**config.mk**
```make
export PLATFORM = ihp-sg13g2
export DESIGN_NAME = mem_port_arbiter
export DESIGN_NICKNAME = d
export VERILOG_FILES = /design/src/rtl/mem_port_arbiter.sv
export SDC_FILE = /design/constraint.sdc
export NUM_CORES = 1
export LEC_CHECK = 0
export CELL_PAD_IN_SITES_DETAIL_PLACEMENT = 0
export CELL_PAD_IN_SITES_GLOBAL_PLACEMENT = 1
export CORE_MARGIN = 20
export CORE_UTILIZATION = 45
export DETAILED_ROUTE_END_ITERATION = 8
export DONT_BUFFER_PORTS = 1
export PLACE_DENSITY_LB_ADDON = 0.25
export REMOVE_ABC_BUFFERS = 1
export SYNTH_ARGS = -nofsm -noshare
export SYNTH_HDL_FRONTEND = slang
export SYNTH_SLANG_ARGS = --single-unit
```
**constraint.sdc**
```tcl
create_clock -name clk -period 1.2 [get_ports clk]
set_input_delay 0.06 -clock clk [delete_from_list [all_inputs] [get_ports clk]]
set_output_delay 0.06 -clock clk [all_outputs]
set_load 0.05 [all_outputs]
```
**src/rtl/mem_port_arbiter.sv**
```systemverilog
// Single-port memory bank sequencer shared by the IF (fetch) and MEM (load/store) pipeline stages.
// Optional feature: define FETCH_STARVE_GUARD_EN to let a waiting fetch win after STARVE_MAX MEM grants.
module mem_port_arbiter #(
   parameter int ADDR_W     = 8,
   parameter int DATA_W     = 32,
   parameter int MEM_LAT    = 2,
   parameter int STARVE_MAX = 4
) (
   input  logic              clk,
   input  logic              rst,
   input  logic              if_req,
   input  logic [ADDR_W-1:0] if_addr,
   output logic [DATA_W-1:0] if_rdata,
   output logic              if_ack,
   output logic              if_stall,
   input  logic              mem_req,
   input  logic              mem_we,
   input  logic [ADDR_W-1:0] mem_addr,
   input  logic [DATA_W-1:0] mem_wdata,
   output logic [DATA_W-1:0] mem_rdata,
   output logic              mem_ack,
   output logic              mem_stall,
   output logic              bank_en,
   output logic              bank_we,
   output logic [ADDR_W-1:0] bank_addr,
   output logic [DATA_W-1:0] bank_wdata,
   input  logic [DATA_W-1:0] bank_rdata,
   output logic              busy
);

   localparam int CNT_W = (MEM_LAT > 1) ? $clog2(MEM_LAT) : 1;

   typedef enum logic [1:0] {S_IDLE, S_BUSY, S_RESP} state_t;

   state_t              r_state;
   state_t              w_next;
   logic [CNT_W-1:0]    r_cnt;
   logic                r_win_mem;
   logic                r_we;
   logic [ADDR_W-1:0]   r_addr;
   logic [DATA_W-1:0]   r_wdata;
   logic [DATA_W-1:0]   r_if_rdata;
   logic [DATA_W-1:0]   r_mem_rdata;
   logic                w_any_req;
   logic                w_grant_mem;
   logic                w_issue;

   assign w_any_req = if_req | mem_req;
   assign w_issue   = (r_state == S_IDLE) & w_any_req;

`ifdef FETCH_STARVE_GUARD_EN
   localparam int ST_W = ($clog2(STARVE_MAX + 1) > 3) ? $clog2(STARVE_MAX + 1) : 3;

   logic [ST_W-1:0] r_starve;
   logic            w_starved;

   assign w_starved   = (r_starve == ST_W'(STARVE_MAX));
   assign w_grant_mem = mem_req & ~(if_req & w_starved);

   // Counts MEM grants that overtook a waiting fetch; any fetch grant or idle fetch port clears it.
   always_ff @(posedge clk) begin
      if (rst) begin
         r_starve <= '0;
      end else if (!if_req) begin
         r_starve <= '0;
      end else if (w_issue) begin
         r_starve <= w_grant_mem ? r_starve + 1'b1 : '0;
      end
   end
`else
   assign w_grant_mem = mem_req;
`endif

   always_ff @(posedge clk) begin
      if (rst) r_state <= S_IDLE;
      else     r_state <= w_next;
   end

   always_comb begin
      w_next = r_state;
      case (r_state)
         S_IDLE:  if (w_any_req) w_next = S_BUSY;
         S_BUSY:  if (r_cnt == '0) w_next = S_RESP;
         S_RESP:  w_next = S_IDLE;
         default: w_next = S_IDLE;
      endcase
   end

   always_comb begin
      bank_en = 1'b0;
      bank_we = 1'b0;
      busy    = 1'b0;
      if_ack  = 1'b0;
      mem_ack = 1'b0;
      case (r_state)
         S_BUSY: begin
            bank_en = 1'b1;
            bank_we = r_we;
            busy    = 1'b1;
         end
         S_RESP: begin
            busy    = 1'b1;
            if_ack  = ~r_win_mem;
            mem_ack = r_win_mem;
         end
         default: ;
      endcase
   end

   // Request latch at issue, countdown while the bank is held, read capture on the last bank cycle.
   always_ff @(posedge clk) begin
      if (rst) begin
         r_cnt       <= '0;
         r_win_mem   <= 1'b0;
         r_we        <= 1'b0;
         r_addr      <= '0;
         r_wdata     <= '0;
         r_if_rdata  <= '0;
         r_mem_rdata <= '0;
      end else if (w_issue) begin
         r_cnt     <= CNT_W'(MEM_LAT - 1);
         r_win_mem <= w_grant_mem;
         r_we      <= w_grant_mem & mem_we;
         r_addr    <= w_grant_mem ? mem_addr : if_addr;
         r_wdata   <= w_grant_mem ? mem_wdata : '0;
      end else if (r_state == S_BUSY) begin
         if (r_cnt != '0) begin
            r_cnt <= r_cnt - 1'b1;
         end else if (r_win_mem) begin
            r_mem_rdata <= bank_rdata;
         end else begin
            r_if_rdata <= bank_rdata;
         end
      end
   end

   assign bank_addr  = r_addr;
   assign bank_wdata = r_wdata;
   assign if_rdata   = r_if_rdata;
   assign mem_rdata  = r_mem_rdata;
   assign if_stall   = if_req & ~if_ack;
   assign mem_stall  = mem_req & ~mem_ack;

endmodule

```
* Word level (Yosys, flattened, before mapping)
Index checks and enable logic that the tools add are counted.
** Word-level totals
- Bits in registers :: 109
- Logic and storage cells :: 42
** Operators by class
- Reduce and logical (&&, ||, !) cells :: 6
- Bitwise gates (word level) :: 10
- Multiplexer cells :: 13
- Equality and inequality tests :: 4
- Add/sub/neg operators :: 1
** Operator list (count)
- $mux W32 :: 1
- $mux W1 :: 8
- $mux W8 :: 1
- $reduce_and A4 Y1 :: 2
- $not A1 Y1 :: 5
- $and A1 B1 Y1 :: 4
- $mux W2 :: 2
- $ne A2 B2 Y1 const B :: 2
- $pmux W2 S2 :: 1
- $eq A2 B1 Y1 const B :: 1
- $eq A2 B2 Y1 const B :: 1
- $logic_not A2 Y1 :: 1
- $reduce_and A2 Y1 :: 1
- $reduce_bool A2 Y1 :: 1
- $reduce_or A2 Y1 :: 1
- $or A1 B1 Y1 :: 1
- $sub A1 B1 Y1 const B :: 1

* Depth between registers and ports, before layout
Gate-level depths: netlist of run 1.
- Word-level depth :: 4
- Mapped depth :: 6
- Gate-level depth less buffers :: 4

* Worst setup path after synthesis of run 1
No wires, ideal clock.
- Path kind :: flip-flop to output port
- Start point :: register r_state[0]
- End point :: output port mem_stall
- Path buffers :: 0
- Required time :: 1.140 ns
- Setup slack :: 0.164 ns
- Data arrival time :: 0.976 ns
- Cell stages (with the launch flop) :: 4
- Path through :: dfrbpq_1 > nand2b_1 > nor2_1 > nor2b_1
** Between the ends
- Cells in the longest elaborated chain, start to end :: 4
** Ends and longest elaborated chain
- from (decl) :: line 35 : state_t r_state;
- from (signal assigned) :: line 76 : else r_state <= w_next;
- $eq A2 B2 Y1 :: line 95 : case (r_state)
- $mux W1 :: line 95
- named net mem_ack :: line 21 : output logic mem_ack,
- $not A1 Y1 :: line 142 : assign mem_stall = mem_req & ~mem_ack;
- $and A1 B1 Y1 :: line 142
- to (decl) :: line 22 : output logic mem_stall,
The timed path passes the listed nets, and every way through them passes these cells.

==> qor.txt, run 1 <==
status -> complete, but fails checks
failing checks -> fanout limit
Netlist cell types -> 24
drt drc -> 0
DIE WIDTH -> 183 µm
largest net degree at the start of global routing -> 47
Setup crit end kind -> register
max-fanout violation count -> 1
PwrDens -> 738 nW/µm²
Inst Count DP -> 572
die area -> 33700 µm²
post-detailed-placement half-perimeter wirelength -> 14.9 mm
core area -> 20000 µm²
DR pass1 iterations -> 4
crit path DAT -> 1.27 ns
Tmin final -> 1.09 ns
vias in the first global route -> 4230
via count -> 4050
RSZ-0062 raised after global routing -> yes
sequential area share after synthesis -> 57.6%
fin. max-slew vios -> 0
H-tree depth -> 4
GRT Overall Usage -> 8.64%
post-route ant nets -> 0
antenna cell count -> 0
share of layout cells above drive strength 1 -> 4.89%
Tapcells -> 0
Vias/cell -> 5.50
Peak VDD IR -> 10.7 mV
required time of the critical path -> 1.38 ns
I/O pin cnt -> 196
post-route clock period utilization -> 91.0%
non-filler instance count after layout -> 736
static leakage -> 554 nW
Syn Area/Cell -> 19.8 µm²
drt total wl -> 22.7 mm
Rows -> 37
Final Hold Fails -> 0
synthesized area -> 9260 µm²
#FFs+latches synth -> 109
Core Util, Final -> 64.3%
Max Fclk -> 916 MHz
clock sink count -> 109
Max-Cap Viols -> 0
global route overflow -> 0
clock root cell -> buf_8
Mapped Cells -> 469
YS warnings -> 1
clock slew at reported path FFs -> 0.03 ns
antenna violations before repair -> 0
final setup margin -> 0.108 ns
worst slew pin tran -> 0.332 ns
PortBufs -> 0
Hold Slack -> 0.0161 ns
CP startpoint kind -> register
worst-skew pair later-pin latency -> 0.30 ns
Die Height -> 183 µm
first-pass GRT wire length -> 32.5 mm
wire per inst -> 30.8 µm
total power draw -> 9.50 mW
initial drt markers -> 147
TritonCTS clock tree -> built
Slew HR -> 86.8%
Hold Path Class -> primary input to register
Max clock buf depth -> 2
initial core utilization -> 46.3%
Num CTS Buffers -> 17
RePlAce Congestion -> 0.577
Area growth syn-to-layout -> 38.9%
WS Path Type -> register to register
Final Skew -> 0.00652 ns
worst slack, placed -> 0.111 ns
critical path peak fanout -> 2
Post-layout nets -> 820
Setup violations, final -> 0
synthesized netlist by cell type:
cell type  instances  area (µm²)
or2_1              2        18.1
nor3_2             1        16.3
nor2_2             1        10.9
and2_1             1        9.07
buf_2              9        81.6
mux2_1            72        1310
buf_8              3        70.8
nor3_1            17         154
nand2_1            2        14.5
a21oi_1           42         381
buf_4              3        43.5
nand3_1           33         299
a22oi_1            2        21.7
nor2_1             6        43.5
nor2b_1           97         880
tiehi              1        7.26
o21ai_1           34         308
inv_2              1        7.26
buf_1             28         203
dfrbpq_1         109        5340
nand2b_2           1        14.5
inv_1              2        10.9
nand3b_1           1        12.7
nand2b_1           1        9.07
critical path, cell delays in order (launching register included):
cell and delay [ns]:
dfrbpq_1 0.32, nor2b_1 0.17, dlygate4sd3_1 0.39, mux2_1 0.10
what timing repair did:
item                                    in CTS  in global routing
setup buffers                                0                  0
endpoints found under the setup margin       1                  2
endpoints found under the hold margin      109                  3
resized for setup                            2                  1
pin swaps                                    0                  1
hold buffers                               114                  5
layer usage:
| metal | up-vias | wire length (µm) | global-route usage (%) |
|---|---|---|---|
| Metal1 | 2113 | - | - |
| Metal2 | 1873 | 12300 | 22.0 |
| Metal3 | 62 | 10000 | 13.4 |
| Metal4 | 2 | 416 | 0.161 |
| Metal5 | - | 4 | 0 |
kinds of logic (layout without fill, tap and decap cells):
family / after synthesis / in the layout / share of synthesized area, %
AND/OR/NAND/NOR: 163 / 163 / 16.0
flip-flops: 109 / 109 / 57.6
AO/OA/AOI/OAI: 78 / 78 / 7.68
multiplexers: 72 / 72 / 14.1
buffers and inverters: 46 / 205 / 4.50
other: 1 / 109 / 0.0783
power breakdown:
part           internal (mW)  total (mW)  switching, mW
logic                  0.472       0.875          0.403
clock network           2.00        3.02           1.01
registers               5.19        5.61          0.419
total                   7.66        9.50           1.84
final cells by class:
| class | instances | area [µm²] |
|---|---|---|
| clock buffers | 17 | 749 |
| clock inverters | 3 | 16.3 |
| fillers | 919 | 7140 |
| inverters | 3 | 18.1 |
| multi-input cells | 313 | 3500 |
| flip-flops and latches | 109 | 5340 |
| tie cells | 109 | 791 |
| repair buffers | 182 | 2450 |
worst paths after layout:
path                startpoint           end  slack, ns  depth (start not counted)
setup / recovery  if_rdata[12]  if_rdata[12]       0.11                          3
hold / removal     mem_addr[5]  bank_addr[5]       0.02                          3
setup reg to reg  if_rdata[12]  if_rdata[12]       0.11                          3
hold reg to reg           r_we          r_we       0.32                          2
layout by cell type, fill, tap and decap left out, types with 2 or more instances in the layout:
| cell | instances |
|---|---|
| dlygate4sd3_1 | 119 |
| dfrbpq_1 | 109 |
| tiehi | 109 |
| nor2b_1 | 97 |
| mux2_1 | 72 |
| buf_1 | 49 |
| a21oi_1 | 42 |
| o21ai_1 | 34 |
| nand3_1 | 33 |
| nor3_1 | 17 |
| buf_16 | 16 |
| buf_2 | 11 |
| nor2_1 | 6 |
| inv_1 | 5 |
| nand2_1 | 2 |
| or2_1 | 2 |
| a22oi_1 | 2 |
| buf_8 | 2 |
| buf_4 | 2 |
state kept, by name, summed over array words and instances, names as in the netlist:
signal,flops
r_we,1
r_win_mem,1
r_cnt,1
if_rdata,32
mem_rdata,32
r_state,2
bank_addr,8
bank_wdata,32
per-stage QoR:
stage / area, µm² / TNS [ns]
3_3_place_gp: 9970 / 0
6_report: 12900 / 0
4_1_cts: 12600 / 0
5_1_grt: 12900 / -0.000502
3_5_place_dp: 9970 / 0
2_1_floorplan: 9650 / -44.42
No activity file was read; power rests on OpenSTA's default activity.
==> inputs of run 2 (changes only) <==
- CORE_ASPECT_RATIO: default -> 0.6
- PLACE_DENSITY_LB_ADDON: 0.25 -> 0.12
==> qor.txt, run 2 (synthesis results as in run 1) <==
Final Hold Fails -> 64 (+64)
non-filler instance count after layout -> 695 (-5.6%)
Vias/cell -> 5.62 (+2.1%)
Max stage delay on crit path -> 0.41 ns (+0.02 ns)
Tapcells -> 0 (unchanged)
Max Fclk -> 890 MHz (-2.8%)
critical path peak fanout -> 7 (+5)
Peak VDD IR -> 7.08 mV (-34%)
failing checks -> hold timing, fanout limit
Post-layout nets -> 779 (-5.0%)
clock sink count -> 109 (unchanged)
total power draw -> 9.49 mW (-0.11%)
required time of the critical path -> 1.37 ns (about the same)
WS Path Type -> register to register
global route overflow -> 0 (unchanged)
Setup crit end kind -> register
Max-Cap Viols -> 0 (unchanged)
Tmin final -> 1.12 ns (+0.0315 ns)
post-detailed-placement half-perimeter wirelength -> 15.4 mm (+3.2%)
slowest CP cell -> dlygate4sd3_1
Final Skew -> 0.00546 ns (-0.00106 ns)
initial core utilization -> 47.4% (+1.1 points)
post-route clock period utilization -> 93.6% (+2.6 points)
PwrDens -> 770 nW/µm² (+4.4%)
Rows -> 28 (-24%)
I/O pin cnt -> 196 (unchanged)
fin. max-slew vios -> 0 (unchanged)
Area growth syn-to-layout -> 32.9%
static leakage -> 543 nW (-2.0%)
drt total wl -> 21.9 mm (-3.6%)
worst slew pin tran -> 0.359 ns (+0.0267 ns)
clock slew at reported path FFs -> 0.03 ns (about the same)
max-fanout violation count -> 1 (unchanged)
Die Height -> 151 µm (-18%)
largest net degree at the start of global routing -> 91 (+94%)
crit path DAT -> 1.29 ns (+0.02 ns)
antenna violations before repair -> 0 (unchanged)
Hold Path Class -> primary input to register
DIE WIDTH -> 225 µm (+23%)
core area -> 19600 µm² (-2.2%)
most frequent cells in the layout -> dfrbpq_1 (109), tiehi (109), nor2b_1 (97), dlygate4sd3_1 (82), mux2_1 (72)
initial drt markers -> 176 (+20%)
Setup violations, final -> 0 (unchanged)
drt drc -> 0 (unchanged)
RSZ-0062 raised after global routing -> yes
clock root cell -> buf_8
via count -> 3906 (-3.6%)
GRT Overall Usage -> 8.44% (-0.20 points)
CP startpoint kind -> register
Cell Chain, Critical Path -> nor2_2 -> buf_8 -> nand3_1 -> dlygate4sd3_1 -> a21oi_1
antenna cell count -> 0 (unchanged)
PortBufs -> 0 (unchanged)
Inst Count DP -> 580 (+1.4%)
wire per inst -> 31.5 µm (+2.1%)
die area -> 34000 µm² (+1.1%)
post-CTS setup buffer count -> 0 (unchanged)
H-tree depth -> 4 (unchanged)
TritonCTS clock tree -> built
share of layout cells above drive strength 1 -> 5.90% (+1.0 points)
Fin Setup TNS -> 0 ns (unchanged)
worst-skew pair later-pin latency -> 0.30 ns (about the same)
post-route ant nets -> 0 (unchanged)
Hold Slack -> -0.0459 ns (-0.0621 ns)
# fillers -> 975 (+6.1%)
vias in the first global route -> 4137 (-2.2%)
Max clock buf depth -> 2 (unchanged)
status -> complete, but fails checks
first-pass GRT wire length -> 31.5 mm (-2.8%)
Num CTS Buffers -> 17 (unchanged)
RePlAce Congestion -> 0.555 (-3.7%)
DR pass1 iterations -> 4 (unchanged)
Slew HR -> 85.7% (-1.1 points)
-- run 2: through the flow --
stage	worst slack, ns	util [%]	hold WS [ns]	instance area (µm²)
after floorplan	-0.736	-	0.113	9650
after global placement	0.173	51.6	0.166	10100
after detailed placement	0.101	51.6	0.176	10100
after CTS	0.00591	62.4	0.000466	12200
after global routing	-0.00971	63.0	0.0215	12300
final	0.0766	63.0	-0.0459	12300
-- run 2: final cells by class --
class / count / area [µm²] / share of cell area (%)
tie cells: 109 / 791 / 6.42
clock buffers: 17 / 749 / 6.09
clock inverters: 3 / 16.3 / 0.133
inverters: 3 / 18.1 / 0.147
repair buffers: 141 / 1890 / 15.4
flip-flops and latches: 109 / 5340 / 43.4
multi-input cells: 313 / 3510 / 28.5
-- run 2: layer usage --
layer   track usage, %  wire (µm)
Metal2            21.3      11800
Metal5               0          0
Metal3            13.5       9790
Metal4               0        302
-- run 2: power by group --
| group | total, mW | internal, mW | switching, mW |
|---|---|---|---|
| sequential | 5.60 | 5.19 | 0.414 |
| clock | 3.03 | 2.00 | 1.02 |
| combinational | 0.859 | 0.464 | 0.395 |
-- run 2: final timing paths --
kind | from | to | slack, ns | cells after the start
max reg2reg | r_state[1] | bank_wdata[5] | 0.08 | 5
min | rst | if_rdata[13] | -0.05 | 2
min reg2reg | r_we | r_we | 0.32 | 2
max | r_state[1] | bank_wdata[5] | 0.08 | 5
-- run 2: timing repair --
action,CTS,global route
hold endpoints to repair,109,0
gates resized for setup,2,4
hold buffers,82,0
pin swaps,0,1
endpoints found under the setup margin,1,6
-- run 2: critical path: cells and delay by family, from the launching register on --
family | cells | cell delay (ns)
AOI/OAI and AO/OA | 1 | 0.07
buffers and inverters | 2 | 0.52
and+or+nand+nor | 2 | 0.20
DFF | 1 | 0.20
==> inputs of run 3 (changes only) <==
- CORE_ASPECT_RATIO: 0.6 -> 1.4
==> qor.txt, run 3 (synthesis results as in run 1) <==
TritonCTS clock tree -> built
status -> complete, but fails checks
initial drt markers -> 151 (-14%)
Die Height -> 210 µm (+39%)
I/O pin cnt -> 196 (unchanged)
Final Skew -> 0.00497 ns (-0.000491 ns)
busiest layer in global routing -> Metal2
H-tree depth -> 4 (unchanged)
PortBufs -> 0 (unchanged)
die area -> 33800 µm² (-0.63%)
Core Util, Final -> 63.9% (+0.97 points)
antenna cell count -> 0 (unchanged)
Rows -> 44 (+57%)
Tmin final -> 1.12 ns (-0.00489 ns)
GR Layer Usage Metal3 -> 13.0% (-0.47 points)
clock slew at reported path FFs -> 0.03 ns (about the same)
total power draw -> 9.51 mW (+0.28%)
vias in the first global route -> 4172 (+0.85%)
critical path peak fanout -> 5 (-2)
post-detailed-placement half-perimeter wirelength -> 15.0 mm (-2.7%)
clock root cell -> buf_8
required time of the critical path -> 1.38 ns (about the same)
Logic pwr share -> 9.3% (+0.2 points)
GRT Overall Usage -> 8.60% (+0.16 points)
CP startpoint kind -> register
Worst R2R Setup Slack -> 0.08 ns (about the same)
RSZ-0062 raised after global routing -> no
worst slew pin tran -> 0.359 ns (+0.000163 ns)
failing checks -> fanout limit
clock sink count -> 109 (unchanged)
post-route clock period utilization -> 93.2% (-0.41 points)
final non-filler cell area -> 12900 µm² (+4.5%)
largest net degree at the start of global routing -> 46 (-49%)
fin. max-slew vios -> 0 (unchanged)
Hold Path Class -> primary input to register
Setup crit end kind -> register
slowest CP cell -> dlygate4sd3_1
Final Hold Fails -> 0 (-100%)
Post-layout nets -> 818 (+5.0%)
static leakage -> 559 nW (+2.9%)
Clock power frac -> 31.8% (about the same)
via count -> 4030 (+3.2%)
post-CTS setup buffer count -> 0 (unchanged)
Max-Cap Viols -> 0 (unchanged)
first-pass GRT wire length -> 32.2 mm (+1.9%)
worst-skew pair later-pin latency -> 0.30 ns (about the same)
leading cell type in the layout, fill and taps excluded -> dlygate4sd3_1
max-fanout violation count -> 1 (unchanged)
Cell Chain, Critical Path -> or2_1 -> buf_2 -> o21ai_1 -> a21oi_1 -> dlygate4sd3_1
crit path DAT -> 1.30 ns (about the same)
switching part of the total -> 19.4% (+0.096 points)
fraction of power consumed by sequential logic -> 58.9% (-0.2 points)
WS Path Type -> register to register
drt total wl -> 22.6 mm (+3.4%)
placed cell areas -> 10000 µm² (-0.79%)
Slew HR -> 85.7% (about the same)
initial core utilization -> 46.0% (-1.3 points)
post-route ant nets -> 0 (unchanged)
antenna violations before repair -> 1 (+1)
Max Fclk -> 894 MHz (+0.44%)
PwrDens -> 740 nW/µm² (-4.0%)
wire per inst -> 30.8 µm (-2.1%)
Max clock buf depth -> 2 (unchanged)
drt drc -> 0 (unchanged)
core area -> 20100 µm² (+2.9%)
RePlAce Congestion -> 0.581 (+4.6%)
global routing usage on Metal2 -> 22.4% (+1.1 points)
Vias/cell -> 5.49 (-2.3%)
internal cell power -> 7.67 mW (+0.16%)
most frequent cells in the layout -> dlygate4sd3_1 (117), dfrbpq_1 (109), tiehi (109), nor2b_1 (97), mux2_1 (72)
switching pwr -> 1.85 mW (+0.78%)
Max stage delay on crit path -> 0.38 ns (-0.03 ns)
global route overflow -> 0 (unchanged)
Tapcells -> 0 (unchanged)
WP buf/inv -> 2 (unchanged)
DIE WIDTH -> 161 µm (-28%)
Hold Slack -> 0.00769 ns (+0.0536 ns)
cell family with most CP delay -> buffers and inverters
Setup violations, final -> 0 (unchanged)
Peak VDD IR -> 15.0 mV (+110%)
Global Route Metal4 Usage -> 0% (unchanged)
share of layout cells above drive strength 1 -> 4.90% (-0.99 points)
DR pass1 iterations -> 4 (unchanged)
Num CTS Buffers -> 17 (unchanged)
Area growth syn-to-layout -> 38.8%
-- run 3: cell types whose count changed in the layout (fill, tap and decap cells not counted), sizes merged --
cell,previous run,this run
buf,76,80
dlygate4sd3,82,117
-- run 3: power groups by stage --
stage	combinational (mW)	sequential (mW)	clock (mW)
after floorplan	0.453	5.60	0
after global placement	0.584	5.65	0
after detailed placement	0.595	5.65	0
after CTS	0.847	5.61	3.08
after global routing	0.955	5.62	3.19
final	0.882	5.60	3.03
-- run 3: cell type report --
type / instances / area [µm²]
Clock buffer: 17 / 749
Clock inverter: 3 / 16.3
Fill cell: 948 / 7260
Inverter: 3 / 18.1
Multi-Input combinational cell: 313 / 3510
Sequential cell: 109 / 5340
Tie cell: 109 / 791
Timing Repair Buffer: 180 / 2440
-- run 3: through the flow --
stage,setup slack (ns),std cells,TNS [ns]
2_1_floorplan,-0.736,534,-44.42
3_3_place_gp,0.124,576,0
3_5_place_dp,0.113,576,0
4_1_cts,0.0452,711,0
5_1_grt,0.00751,734,0
6_report,0.0814,734,0
-- run 3: worst register-to-register path, stage by stage, from the launching register on --
cell           delay, ns
dfrbpq_1            0.20
or2_1               0.14
buf_2               0.11
o21ai_1             0.09
a21oi_1             0.07
dlygate4sd3_1       0.38
-- run 3: worst paths after layout --
| kind | from | endpoint | cells after the start |
|---|---|---|---|
| worst max-delay path | r_state[0] | r_win_mem | 5 |
| worst min-delay path | mem_req | r_we | 3 |
| worst max register to register | r_state[0] | r_win_mem | 5 |
| worst min register to register | r_we | r_we | 2 |
-- run 3: timing repair --
action,CTS,global route
hold buffers,115,2
gates cloned,0,0
pin swaps,0,1
resized for setup,2,3
hold endpoints to repair,109,2
setup endpoints to repair,1,2
-- run 3: per-layer routing --
metal / share of wire [%] / wire length [µm]
Metal2: 55 / 12400
Metal3: 44 / 10000
Metal4: 0.99 / 224
Metal5: 0.022 / 5
